`src/rtl/ex_wb_writeback_pkg.sv`:
```
// Shared constants for the EX/WB writeback slice. The forwarding and decode
// logic import the same register-address definitions.
package ex_wb_writeback_pkg;
  localparam int DEF_DATA_W   = 8;
  localparam int REG_ADDR_W   = 3;
  localparam int DEF_NUM_REGS = 8;

  typedef logic [REG_ADDR_W-1:0] reg_addr_t;

  localparam reg_addr_t R0_IDX = '0;

  // Control half of the EX/WB entry; the data word is sized by the instance.
  typedef struct packed {
    logic      wr;
    reg_addr_t rd;
  } wb_ctl_t;

  function automatic logic is_r0(input reg_addr_t a);
    return a == R0_IDX;
  endfunction
endpackage

```
`src/rtl/ex_wb_writeback_reg_file_8x.sv`:
```
// Register file for the writeback slice: one write port and two combinational
// read ports. Each read port bypasses the in-flight write.
module reg_file_8x
  import ex_wb_writeback_pkg::*;
#(
  parameter int DATA_W   = DEF_DATA_W,
  parameter int NUM_REGS = DEF_NUM_REGS,
  parameter int ZERO_REG = 0
) (
  input  logic              clk,
  input  logic              reset_n,
  input  logic              we,
  input  reg_addr_t         waddr,
  input  logic [DATA_W-1:0] wdata,
  input  reg_addr_t         rs_addr,
  output logic [DATA_W-1:0] rs_data,
  input  reg_addr_t         rt_addr,
  output logic [DATA_W-1:0] rt_data
);
  localparam int NPORTS = 2;

  logic [NUM_REGS-1:0][DATA_W-1:0] mem;
  logic [NPORTS-1:0][REG_ADDR_W-1:0] raddr;
  logic [NPORTS-1:0][DATA_W-1:0] rdata;
  logic wr_en;

  assign wr_en = we & ~((ZERO_REG != 0) & is_r0(waddr));

  always_ff @(posedge clk or negedge reset_n) begin
    if (!reset_n) mem <= '0;
    else if (wr_en) mem[waddr] <= wdata;
  end

  assign raddr   = {rt_addr, rs_addr};
  assign rs_data = rdata[0];
  assign rt_data = rdata[1];

  // R0 masking wins over the bypass so a hardwired zero can never forward.
  generate
    for (genvar p = 0; p < NPORTS; p++) begin : g_rd
      assign rdata[p] = ((ZERO_REG != 0) && is_r0(raddr[p])) ? '0 :
                        (we && (raddr[p] == waddr))          ? wdata :
                                                               mem[raddr[p]];
    end
  endgenerate
endmodule

```
`src/rtl/ex_wb_writeback.sv`:
```
// EX/WB pipeline register, retire counter and register-file write port; the
// ex_wb_* outputs feed the forwarding comparator and EX operand mux.
module ex_wb_writeback
  import ex_wb_writeback_pkg::*;
#(
  parameter int DATA_W   = DEF_DATA_W,
  parameter int NUM_REGS = DEF_NUM_REGS,
  parameter int ZERO_REG = 0,
  parameter int CNT_W    = 16
) (
  input  logic              clk,
  input  logic              reset_n,
  input  logic              ex_valid,
  input  logic              ex_reg_write,
  input  reg_addr_t         ex_rd,
  input  logic [DATA_W-1:0] ex_result,
  input  logic              stall,
  input  logic              flush,
  output logic              ex_wb_reg_write,
  output reg_addr_t         ex_wb_rd,
  output logic [DATA_W-1:0] ex_wb_data,
  input  reg_addr_t         rs_addr,
  output logic [DATA_W-1:0] rs_data,
  input  reg_addr_t         rt_addr,
  output logic [DATA_W-1:0] rt_data,
  output logic [CNT_W-1:0]  retire_count
);
  wb_ctl_t           wb_q;
  logic [DATA_W-1:0] wb_data_q;
  logic [CNT_W-1:0]  retire_q;
  logic              load_wr;

  assign load_wr = ex_valid & ex_reg_write & ~stall & ~flush &
                   ~((ZERO_REG != 0) & is_r0(ex_rd));

  // A bubble clears only the write flag; rd/data keep the last real entry.
  always_ff @(posedge clk or negedge reset_n) begin
    if (!reset_n) begin
      wb_q      <= '0;
      wb_data_q <= '0;
    end else begin
      wb_q.wr <= load_wr;
      if (load_wr) begin
        wb_q.rd   <= ex_rd;
        wb_data_q <= ex_result;
      end
    end
  end

  always_ff @(posedge clk or negedge reset_n) begin
    if (!reset_n) retire_q <= '0;
    else if (wb_q.wr && (retire_q != '1)) retire_q <= retire_q + 1'b1;
  end

  reg_file_8x #(
    .DATA_W   (DATA_W),
    .NUM_REGS (NUM_REGS),
    .ZERO_REG (ZERO_REG)
  ) u_rf (
    .clk     (clk),
    .reset_n (reset_n),
    .we      (wb_q.wr),
    .waddr   (wb_q.rd),
    .wdata   (wb_data_q),
    .rs_addr (rs_addr),
    .rs_data (rs_data),
    .rt_addr (rt_addr),
    .rt_data (rt_data)
  );

  assign ex_wb_reg_write = wb_q.wr;
  assign ex_wb_rd        = wb_q.rd;
  assign ex_wb_data      = wb_data_q;
  assign retire_count    = retire_q;
endmodule

```
`config.mk`:
```
export PLATFORM = ihp-sg13g2
export DESIGN_NAME = ex_wb_writeback
export DESIGN_NICKNAME = d
export VERILOG_FILES = /design/src/rtl/ex_wb_writeback_pkg.sv /design/src/rtl/ex_wb_writeback_reg_file_8x.sv /design/src/rtl/ex_wb_writeback.sv
export SDC_FILE = /design/constraint.sdc
export NUM_CORES = 1
export LEC_CHECK = 0
export ABC_CLOCK_PERIOD_IN_PS = 1200
export BUFFER_PORTS_ARGS = -buffer_cell sg13g2_buf_2
export CAP_MARGIN = 20
export CORE_MARGIN = 20
export CORE_UTILIZATION = 40
export DETAILED_ROUTE_END_ITERATION = 12
export MAX_ROUTING_LAYER = Metal4
export PLACE_DENSITY = 0.71
export RECOVER_POWER = 50
export SLEW_MARGIN = 40
export SYNTH_ARGS = -nofsm -noshare
export SYNTH_HDL_FRONTEND = slang
export SYNTH_HIERARCHICAL = 1
export SYNTH_SLANG_ARGS = --single-unit
```
`constraint.sdc`:
```
create_clock -name clk -period 1.2 [get_ports clk]
set_input_delay 0.06 -clock clk [delete_from_list [all_inputs] [get_ports clk]]
set_output_delay 0.06 -clock clk [all_outputs]
set_load 0.05 [all_outputs]
```
==> run metrics, run 1 <==
vias in the first global route 3,495; xor/xnor cell area share of the yosys netlist 1.92%; Clock Path Buffers 2; max-slew violations 0; worst slew margin relative to its limit roughly 90%; Avg Cell Area, Syn 26.6 µm²; Residual DRC 0; Max Cap Viol 0; Sw Ratio 22.1%; ANT nets after route 0; vias after detailed routing 3,152; DR vias/cell 6.72; First-pass DRT Iterations 4; slew at the pin closest to its max-slew limit about 250 ps; Internal 8.33 mW; Layout Utilization approximately half; area of the multi-input gates a little under 4000 µm²; critical path required time 1140 ps; HPWL after DPL roughly 13,000 µm; FMAX 782 MHz; DR WL/cell 36.8 µm; hold_sp stall; max-fanout violation count 1; grt ovf 0; CP Buf/Inv Count 2; instance area at placement 9650 µm²; CP top delay family buffers and inverters; status finished, violations left; sequential cell area approximately 4500 µm²; syn_nets 364; Seq/Total Area, Yosys between 40% and 50%; Syn Inst Count 341; DR WL Metal4 130 µm; port buffer count 66; Ys Warns 4; fin nets 490; Metal2 WL about 9000 µm; global-route wire length before repair 25,900 µm; Logic pwr share 21.2%; R2R setup slack 110 ps; Synth-to-Final Area Change 19.6%; drt initial violations around 140; CTS tree built; FF-to-FF Start retire_count[4]$_DFFE_PN0P_; die area 36,300 µm²; CTS buffer count 17; Crit Path Category reg2out; Pwr Total 10.7 mW; Leakage 800 nW; crit-path max cell delay approximately 200 ps; highest-delay cell along the critical path dfrbpq_2; mux share of post-synthesis cell area 35.2%; die width about 190 µm; crit path max fanout 4; power share of the clock group 27.3%; RSZ-0062 raised after global routing true; Initial Utilization 41.0%; final wirelength 17,300 µm; Clock Latency Late Sink 300 ps; Min Clock Period, post-route 1280 ps; Mapped Area 9080 µm²; core area 22,100 µm²; most common cell after layout, fill and taps aside mux2_1; worst min path class in2reg; WL Metal3 8170 µm; I/O pins 67; Simple-Gate Fraction of Synth Area 5.36%; Critical Path End Type primary output; post-synth cell types 25; FF+latch count, synth about 90; Design Area, Final 10,900 µm²; Placement Rows 39; most frequent cells in the layout 106 x mux2_1, 89 x dfrbpq_1, 60 x buf_1; endpoints failing setup 16; skew final 5.35 ps; Sw Pwr approximately 2.4 mW; TritonCTS sink count 92; min setup slack post-route -78.4 ps; crit path from ex_wb_rd[2]$_DFFE_PN0P_; worst path cell trace xnor2_1, nand4_1, buf_2, mux2_2, buf_8; clock edge transition at the registers on the reported setup and hold paths around 30 ps; Critical Path Start Type flip-flop; pwr/cell area ~990 nW/µm²; Die Ht 191 µm; Reg power frac 51.5%; final hold vios 0; maximum VDD drop 9.39 mV; violations in the final reports max-fanout violations, negative setup slack; share of cells above drive strength 1 19.6%; pin count of the biggest net entering global routing 17; initial antenna violation count 0; compound-cell area share of the yosys netlist 0.700%; post-place setup slack 9.76 ps; period utilisation layout 107%; RePlAce Congestion 0.646; WP data arrival 1220 ps; Root Buffer buf_8; CTS H-Tree Depth 4; largest family of logic cells by synthesized area multiplexers; Inserted Diodes 0; Fillers 1,185; All-Layer GR Usage a little under a tenth; Well Taps 0
-- registers in the layout, indices dropped and copies added (netlist names) --
register / cells
ex_wb_rd: 3
ex_wb_reg_write: 1
ex_wb_data: 8
u_rf/mem: 64
retire_count: 16
-- kinds of logic (layout without fill, tap and decap cells) --
| family | count (synthesis) | count (layout) |
|---|---|---|
| AO/OA/AOI/OAI | 7 | 7 |
| XOR/XNOR | 12 | 12 |
| buffers and inverters | 35 | 163 |
| flip-flops | 92 | 92 |
| multiplexers | 141 | 141 |
| AND/OR/NAND/NOR | 54 | 54 |
-- worst reg2reg max path: cells and delay by family (launching register included) --
| family | cells | stage delay [ps] |
|---|---|---|
| AND/OR/NAND/NOR | 3 | 610 |
| flip-flops | 1 | 210 |
| XOR/XNOR | 1 | 140 |
-- per-layer routing --
layer | part of all wire, % | vias to the layer above | GRT usage, %
Metal5 | 0 | - | -
Metal1 | - | 1627 | -
Metal4 | 0.75 | 0 | 0.0371
Metal2 | 52 | 1495 | 15.2
Metal3 | 47 | 30 | 11.3
-- cell type report --
type | count | area share [%]
timing repair buffer | 138 | 14.8
clock buffer | 17 | 6.90
inverter | 4 | 0.201
sequential | 92 | 41.6
clock inverter | 4 | 0.201
multi-input combinational | 214 | 36.3
-- cell usage after synthesis, drive strengths merged --
cell	n	area (µm²)
xnor2	9	131
mux4	32	1220
or2	1	9.07
nor3	4	36.3
nand2	9	68.9
and3	1	12.7
nor4	4	54.4
mux2	109	1980
buf	31	628
nand2b	8	72.6
inv	4	21.8
and4	1	14.5
nor2	15	109
nand3	2	18.1
and2	4	36.3
dfrbpq	92	4510
xor2	3	43.5
a21oi	7	63.5
nand4	5	54.4
-- final timing paths --
kind	to	cells past startpoint
max	rs_data[7]	5
min	ex_wb_reg_write$_DFF_PN0_	3
max reg2reg	retire_count[10]$_DFFE_PN0P_	4
min reg2reg	retire_count[12]$_DFFE_PN0P_	1
max in group asynchronous	u_rf/mem[57]$_DFFE_PN0P_	4
min in group asynchronous	retire_count[6]$_DFFE_PN0P_	2
-- power by group through the flow --
stage | clock network (mW) | registers [mW] | logic (mW)
2_1_floorplan | 0 | 5.61 | 1.39
3_3_place_gp | 0 | 5.51 | 2.00
3_5_place_dp | 0 | 5.54 | 2.02
4_1_cts | 2.96 | 5.51 | 2.31
5_1_grt | 3.07 | 5.57 | 2.40
6_report | 2.92 | 5.50 | 2.27
-- through the flow --
| step | setup TNS, ps | instances | hold WS (ps) |
|---|---|---|---|
| 2_1_floorplan | -30.4 | 341 | 157 |
| 3_3_place_gp | 0 | 435 | 249 |
| 3_5_place_dp | 0 | 435 | 249 |
| 4_1_cts | -977 | 469 | 79.3 |
| 5_1_grt | -1880 | 469 | 84.7 |
| 6_report | -544 | 469 | 72.2 |
-- timing repair --
item,in CTS,in global routing
setup buffers,1,1
hold buffers,12,0
setup endpoints to repair,17,21
pin swaps,2,1
hold endpoints to repair,12,0
resized for setup,44,4
No activity file was read; power rests on OpenSTA's default activity.
==> run 2, diff against run 1 <==
Settings changed: GPL_TIMING_DRIVEN set to 0, PLACE_DENSITY 0.71 to 0.72, SYNTH_HIERARCHICAL 1 to unset.
==> run metrics, run 2 <==
Placement Rows 38 (was 39); die area 35,800 µm² (was 36,300 µm²); status finished, violations left (unchanged); most frequent cells in the layout 84 x dfrbpq_1, 75 x mux2_1, 74 x buf_1 (was 106 x mux2_1, 89 x dfrbpq_1, 60 x buf_1); port buffer count 60 (was 66); fin nets 534 (was 490); worst slew margin relative to its limit 87.0% (was 89.9%); All-Layer GR Usage 9.88% (was 9.05%); FMAX 761 MHz (was 782 MHz); post-synth cell types 25 (unchanged); highest-delay cell along the critical path dfrbpq_2 (unchanged); CTS H-Tree Depth 4 (unchanged); FF-to-FF Start ex_wb_rd[2]$_DFFE_PN0P_ (was retire_count[4]$_DFFE_PN0P_); pin count of the biggest net entering global routing 17 (unchanged); Avg Cell Area, Syn 23.4 µm² (was 26.6 µm²); xor/xnor cell area share of the yosys netlist 2.45% (was 1.92%); Leakage 733 nW (was 800 nW); drt initial violations 262 (was 135); most common cell after layout, fill and taps aside dfrbpq_1 (was mux2_1); slew at the pin closest to its max-slew limit 327 ps (was 254 ps); worst path cell trace xnor2_1, nand4_1, buf_4, buf_8, buf_16, nor2_2, a21oi_2, buf_8 (was xnor2_1, nand4_1, buf_2, mux2_2, buf_8); clock edge transition at the registers on the reported setup and hold paths 30 ps (about the same); most common cell in the netlist dfrbpq_1 (was mux2_1); DR WL/cell 35.7 µm (was 36.8 µm); area of the multi-input gates 4070 µm² (was 3940 µm²); Min Clock Period, post-route 1310 ps (was 1280 ps); Mapped Area 8890 µm² (was 9080 µm²); initial antenna violation count 0 (unchanged); Synth-to-Final Area Change 26.7% (was 19.6%); Simple-Gate Fraction of Synth Area 8.92% (was 5.36%); HPWL after DPL 13,500 µm (was 12,900 µm); Critical Path Start Type flip-flop (unchanged); vias in the first global route 3,707 (was 3,495); Ys Warns 1 (was 4); min setup slack post-route -113 ps (was -78.4 ps); Seq/Total Area, Yosys 50.7% (was 49.7%); die width 189 µm (was 191 µm); DR vias/cell 6.90 (was 6.72); skew final 3.26 ps (was 5.35 ps); RSZ-0062 raised after global routing true (unchanged); RePlAce Congestion 0.583 (was 0.646); share of cells above drive strength 1 25.4% (was 19.6%); crit-path max cell delay 230 ps (was 200 ps); worst min path class in2reg (unchanged); crit path max fanout 8 (was 4); post-place setup slack -215 ps (was 9.76 ps); First-pass DRT Iterations 4 (unchanged); Die Ht 189 µm (was 191 µm); global-route wire length before repair 28,300 µm (was 25,900 µm); most area-consuming cells after synthesis dfrbpq_1 51%, mux2_1 15%, mux4_1 14%, a21oi_1 3.6%, nor2_1 2.5% (was dfrbpq_1 50%, mux2_1 22%, mux4_1 13%, buf_16 4.0%, xnor2_1 1.4%); crit path from ex_wb_rd[1]$_DFFE_PN0P_ (was ex_wb_rd[2]$_DFFE_PN0P_); vias after detailed routing 3,616 (was 3,152); Max Cap Viol 0 (unchanged); FF+latch count, synth 92 (unchanged); Clock Path Buffers 2 (unchanged); ANT nets after route 0 (unchanged); hold_sp stall (unchanged); Residual DRC 0 (unchanged); TritonCTS sink count 92 (unchanged); period utilisation layout 109% (was 107%); maximum VDD drop 11.3 mV (was 9.39 mV); violations in the final reports max-fanout violations, negative setup slack (unchanged); largest family of logic cells by synthesized area multiplexers (unchanged); Yosys top cell by area dfrbpq_1 (unchanged); WP data arrival 1250 ps (was 1220 ps); Crit Path Category reg2out (unchanged); most frequent CP cell buf_8; sequential cell area 4520 µm² (was 4510 µm²); Initial Utilization 41.6% (was 41.0%); Design Area, Final 11,300 µm² (was 10,900 µm²); pwr/cell area 971 nW/µm² (was 986 nW/µm²); highest metal used Metal4 (unchanged); DR WL Metal4 937 µm (was 130 µm); final hold vios 0 (unchanged); instance area at placement 9680 µm² (was 9650 µm²); max-fanout violation count 1 (unchanged); CTS tree built (unchanged); synth cell count leaders 92 x dfrbpq_1, 75 x mux2_1, 35 x a21oi_1, 32 x mux4_1, 31 x nor2_1 (was 109 x mux2_1, 92 x dfrbpq_1, 32 x mux4_1, 15 x nor2_1); grt ovf 0 (unchanged); Metal2 WL 10,500 µm (was 8960 µm); compound-cell area share of the yosys netlist 3.71% (was 0.700%); Layout Utilization 52.7% (was 49.0%); Root Buffer buf_8 (unchanged); CTS buffer count 17 (unchanged); Yosys top cell area share 50.7% (was 49.7%); top_reg_cell synth dfrbpq_1 (unchanged); Syn Inst Count 380 (was 341); critical path required time 1140 ps (about the same); Critical Path End Type primary output (unchanged); final wirelength 18,700 µm (was 17,300 µm); core area 21,400 µm² (was 22,100 µm²); Well Taps 0 (unchanged); WL Metal3 7330 µm (was 8170 µm); I/O pins 67 (unchanged); max FFs per register 64 (unchanged); syn_nets 403 (was 364); Fillers 1,095 (was 1,185); max-slew violations 0 (unchanged); mux share of post-synthesis cell area 29.2% (was 35.2%); Inserted Diodes 0 (unchanged); Clock Latency Late Sink 290 ps (was 300 ps); most flop-heavy register u_rf.mem (was u_rf/mem); endpoints failing setup 16 (unchanged); Worst Hold Slack 30.0 ps (was 72.2 ps)
## run 2: cell types whose count changed in the layout (fill, tap and decap cells not counted), moves of 12 or more
cell | before | now
a21oi_1 | 7 | 19
a21oi_2 | 0 | 16
buf_1 | 60 | 74
mux2_1 | 106 | 75
nor2_2 | 0 | 12
nor2b_1 | 0 | 18
## run 2: worst paths after layout
path	to	slack [ps]	depth (start not counted)
max	rt_data[5]	-110	8
min	ex_wb_data[0]$_DFFE_PN0P_	30	3
max reg2reg	u_rf.mem[14]$_DFFE_PN0P_	80	5
min reg2reg	retire_count[3]$_DFFE_PN0P_	310	1
max in group asynchronous	u_rf.mem[48]$_DFFE_PN0P_	350	5
min in group asynchronous	u_rf.mem[60]$_DFFE_PN0P_	260	3
## run 2: area by class of cell
type / instances / share of cell area [%]
clock inverters: 4 / 0.193
repair buffers: 114 / 12.2
clock buffers: 28 / 7.36
flip-flops and latches: 92 / 40.1
inverters: 5 / 0.242
plain buffers: 35 / 3.72
multi-input cells: 246 / 36.1
## run 2: per-layer routing
| metal | global-route usage, % | up-vias |
|---|---|---|
| Metal1 | - | 1755 |
| Metal4 | 0 | 0 |
| Metal3 | 9.63 | 123 |
| Metal5 | - | - |
| Metal2 | 20.1 | 1738 |
## run 2: cells by family after synthesis
family	count (synthesis)
flops	92
xor+xnor	15
compound gates	36
mux	108
buf+inv	42
simple gates	87
## run 2: power breakdown
group          total [mW]  internal [mW]  switching [mW]
combinational        2.36           1.23            1.13
clock                3.09           2.11           0.980
sequential           5.48           5.11           0.371
total                10.9           8.45            2.48
## run 2: critical path, delay by kind of cell, from the launching register on
family / cells / cell delay [ps]
xor+xnor: 1 / 110
simple gates: 2 / 190
flops: 1 / 230
buf+inv: 4 / 380
compound gates: 1 / 50
## run 2: per-stage QoR
stage / TNS (ps) / std cells / power [mW]
6_report: -1210 / 524 / 10.9
5_1_grt: -2540 / 524 / 11.3
4_1_cts: -1610 / 519 / 11.0
3_5_place_dp: -1820 / 473 / 7.55
3_3_place_gp: -20030 / 440 / 7.44
2_1_floorplan: -1220 / 380 / 6.91
## run 2: timing repair
item / 4_1_cts / 5_1_grt
pin swaps: 3 / 5
hold buffers: 11 / 0
cloned: 0 / 0
setup buffers: 3 / 7
endpoints found under the setup margin: 16 / 23
endpoints found under the hold margin: 11 / 0
gates resized for setup: 75 / 10
==> run 3, diff against run 2 <==
Settings changed: BUFFER_PORTS_ARGS -buffer_cell sg13g2_buf_2 to -buffer_cell sg13g2_buf_4.
==> run metrics, run 3 (synthesized netlist as in run 2, its figures left out) <==
status finished, violations left (unchanged); violations in the final reports max-fanout violations, negative setup slack (unchanged); ANT nets after route 0 (unchanged); pwr/cell area 962 nW/µm² (was 971 nW/µm²); skew final 9.64 ps (was 3.26 ps); worst slew margin relative to its limit 88.1% (was 87.0%); max-slew violations 0 (unchanged); port buffer count 60 (unchanged); fin nets 538 (was 534); Die Ht 189 µm (unchanged); Sw Pwr 2.48 mW (about the same); DR WL/cell 35.5 µm (was 35.7 µm); Clock Latency Late Sink 300 ps (was 290 ps); most flop-heavy register u_rf.mem (unchanged); Internal 8.48 mW (was 8.45 mW); Critical Path Start Type flip-flop (unchanged); Logic pwr share 22.0% (was 21.6%); setup TNS -1580 ps (was -1210 ps); TritonCTS sink count 92 (unchanged); drt initial violations 212 (was 262); die width 189 µm (unchanged); power share of the clock group 28.1% (was 28.2%); Root Buffer buf_8 (unchanged); max FFs per register 64 (unchanged); Clock Path Buffers 2 (unchanged); clock edge transition at the registers on the reported setup and hold paths 30 ps (about the same); grt ovf 0 (unchanged); Sw Ratio 22.6% (was 22.7%); die area 35,800 µm² (unchanged); endpoints failing setup 16 (unchanged); Max Cap Viol 0 (unchanged); share of cells above drive strength 1 23.7% (was 25.4%); instance area at placement 10,000 µm² (was 9680 µm²); most frequent cells in the layout 84 x dfrbpq_1, 83 x buf_1, 75 x mux2_1 (was 84 x dfrbpq_1, 75 x mux2_1, 74 x buf_1); slew at the pin closest to its max-slew limit 298 ps (was 327 ps); All-Layer GR Usage 9.84% (was 9.88%); CTS buffer count 17 (unchanged); maximum VDD drop 12.3 mV (was 11.3 mV); core area 21,400 µm² (unchanged); Worst Hold Slack 46.3 ps (was 30.0 ps); critical path required time 1140 ps (about the same); Reg power frac 50.0% (was 50.2%); final wirelength 18,800 µm (was 18,700 µm); global-route wire length before repair 28,200 µm (was 28,300 µm); period utilisation layout 111% (was 109%); FMAX 747 MHz (was 761 MHz); Well Taps 0 (unchanged); Worst Hold Depth 3 (unchanged); max-fanout violation count 1 (unchanged); crit path max fanout 8 (unchanged); Placement Rows 38 (unchanged); Design Area, Final 11,400 µm² (was 11,300 µm²); Min Clock Period, post-route 1340 ps (was 1310 ps); initial antenna violation count 1 (was 0); CTS H-Tree Depth 4 (unchanged); vias in the first global route 3,732 (was 3,707); Leakage 733 nW (about the same); R2R depth 5 (unchanged); Critical Path End Type primary output (unchanged); WP data arrival 1280 ps (was 1250 ps); CTS tree built (unchanged); Pwr Total 11.0 mW (was 10.9 mW); min setup slack post-route -138 ps (was -113 ps); Residual DRC 0 (unchanged); Synth-to-Final Area Change 28.1% (was 26.7%); vias after detailed routing 3,537 (was 3,616); Inserted Diodes 0 (unchanged); final hold vios 0 (unchanged); I/O pins 67 (unchanged); pin count of the biggest net entering global routing 17 (unchanged); DR vias/cell 6.70 (was 6.90); HPWL after DPL 13,900 µm (was 13,500 µm); worst min path class in2reg (unchanged); RSZ-0062 raised after global routing true (unchanged); Initial Utilization 41.6% (unchanged); RePlAce Congestion 0.584 (was 0.583); most common cell after layout, fill and taps aside dfrbpq_1 (unchanged); First-pass DRT Iterations 4 (unchanged); Crit Path Category reg2out (unchanged)
## run 3: power by group through the flow
stage                     Clock (mW)  Sequential [mW]  Combinational [mW]
after floorplan                    0             5.61                1.30
after global placement             0             5.46                2.12
after detailed placement           0             5.50                2.20
after CTS                       3.11             5.47                2.50
after global routing            3.23             5.53                2.55
final                           3.07             5.47                2.41
## run 3: worst max-delay path, stage by stage, from the launching register on
cell	delay, ps
dfrbpq_2	220
xnor2_1	120
nand4_1	130
buf_2	120
buf_8	80
buf_16	80
a21oi_2	100
buf_8	120
## run 3: per-stage QoR
stage,worst slack (ps),utilization [%],cells
2_1_floorplan,-76.2,-,380
3_3_place_gp,60.4,45.7,440
3_5_place_dp,-170,46.8,473
4_1_cts,-137,53.8,523
5_1_grt,-222,53.3,528
6_report,-138,53.3,528
## run 3: layout make-up
class	count	area, µm²
Buffer	35	419
Clock buffer	28	829
Clock inverter	4	21.8
Fill cell	1068	9980
Inverter	5	27.2
Multi-Input combinational cell	246	4060
Sequential cell	92	4520
Timing Repair Buffer	118	1510
## run 3: final timing paths
check / start / slack [ps] / endpoint
max: ex_wb_rd[1]$_DFFE_PN0P_ / -140 / rs_data[4]
min reg2reg: retire_count[12]$_DFFE_PN0P_ / 310 / retire_count[12]$_DFFE_PN0P_
max in group asynchronous: reset_n / 300 / u_rf.mem[35]$_DFFE_PN0P_
max reg2reg: retire_count[2]$_DFFE_PN0P_ / 100 / retire_count[14]$_DFFE_PN0P_
min: stall / 50 / ex_wb_data[0]$_DFFE_PN0P_
min in group asynchronous: reset_n / 150 / u_rf.mem[58]$_DFFE_PN0P_
## run 3: routing by layer
metal   part of all wire [%]  global-route usage [%]  wire [µm]
Metal4                   4.9                       0        913
Metal3                    39                    9.82       7250
Metal5                     0                       -          0
Metal2                    57                    19.7      10600
## run 3: repair_timing
action                                 CTS  global route
setup buffers                            7             7
resized for setup                       60             7
setup endpoints to repair               16            17
endpoints found under the hold margin   11             0
hold buffers                            11             0
pin swaps                                4             6
gates cloned                             0             0
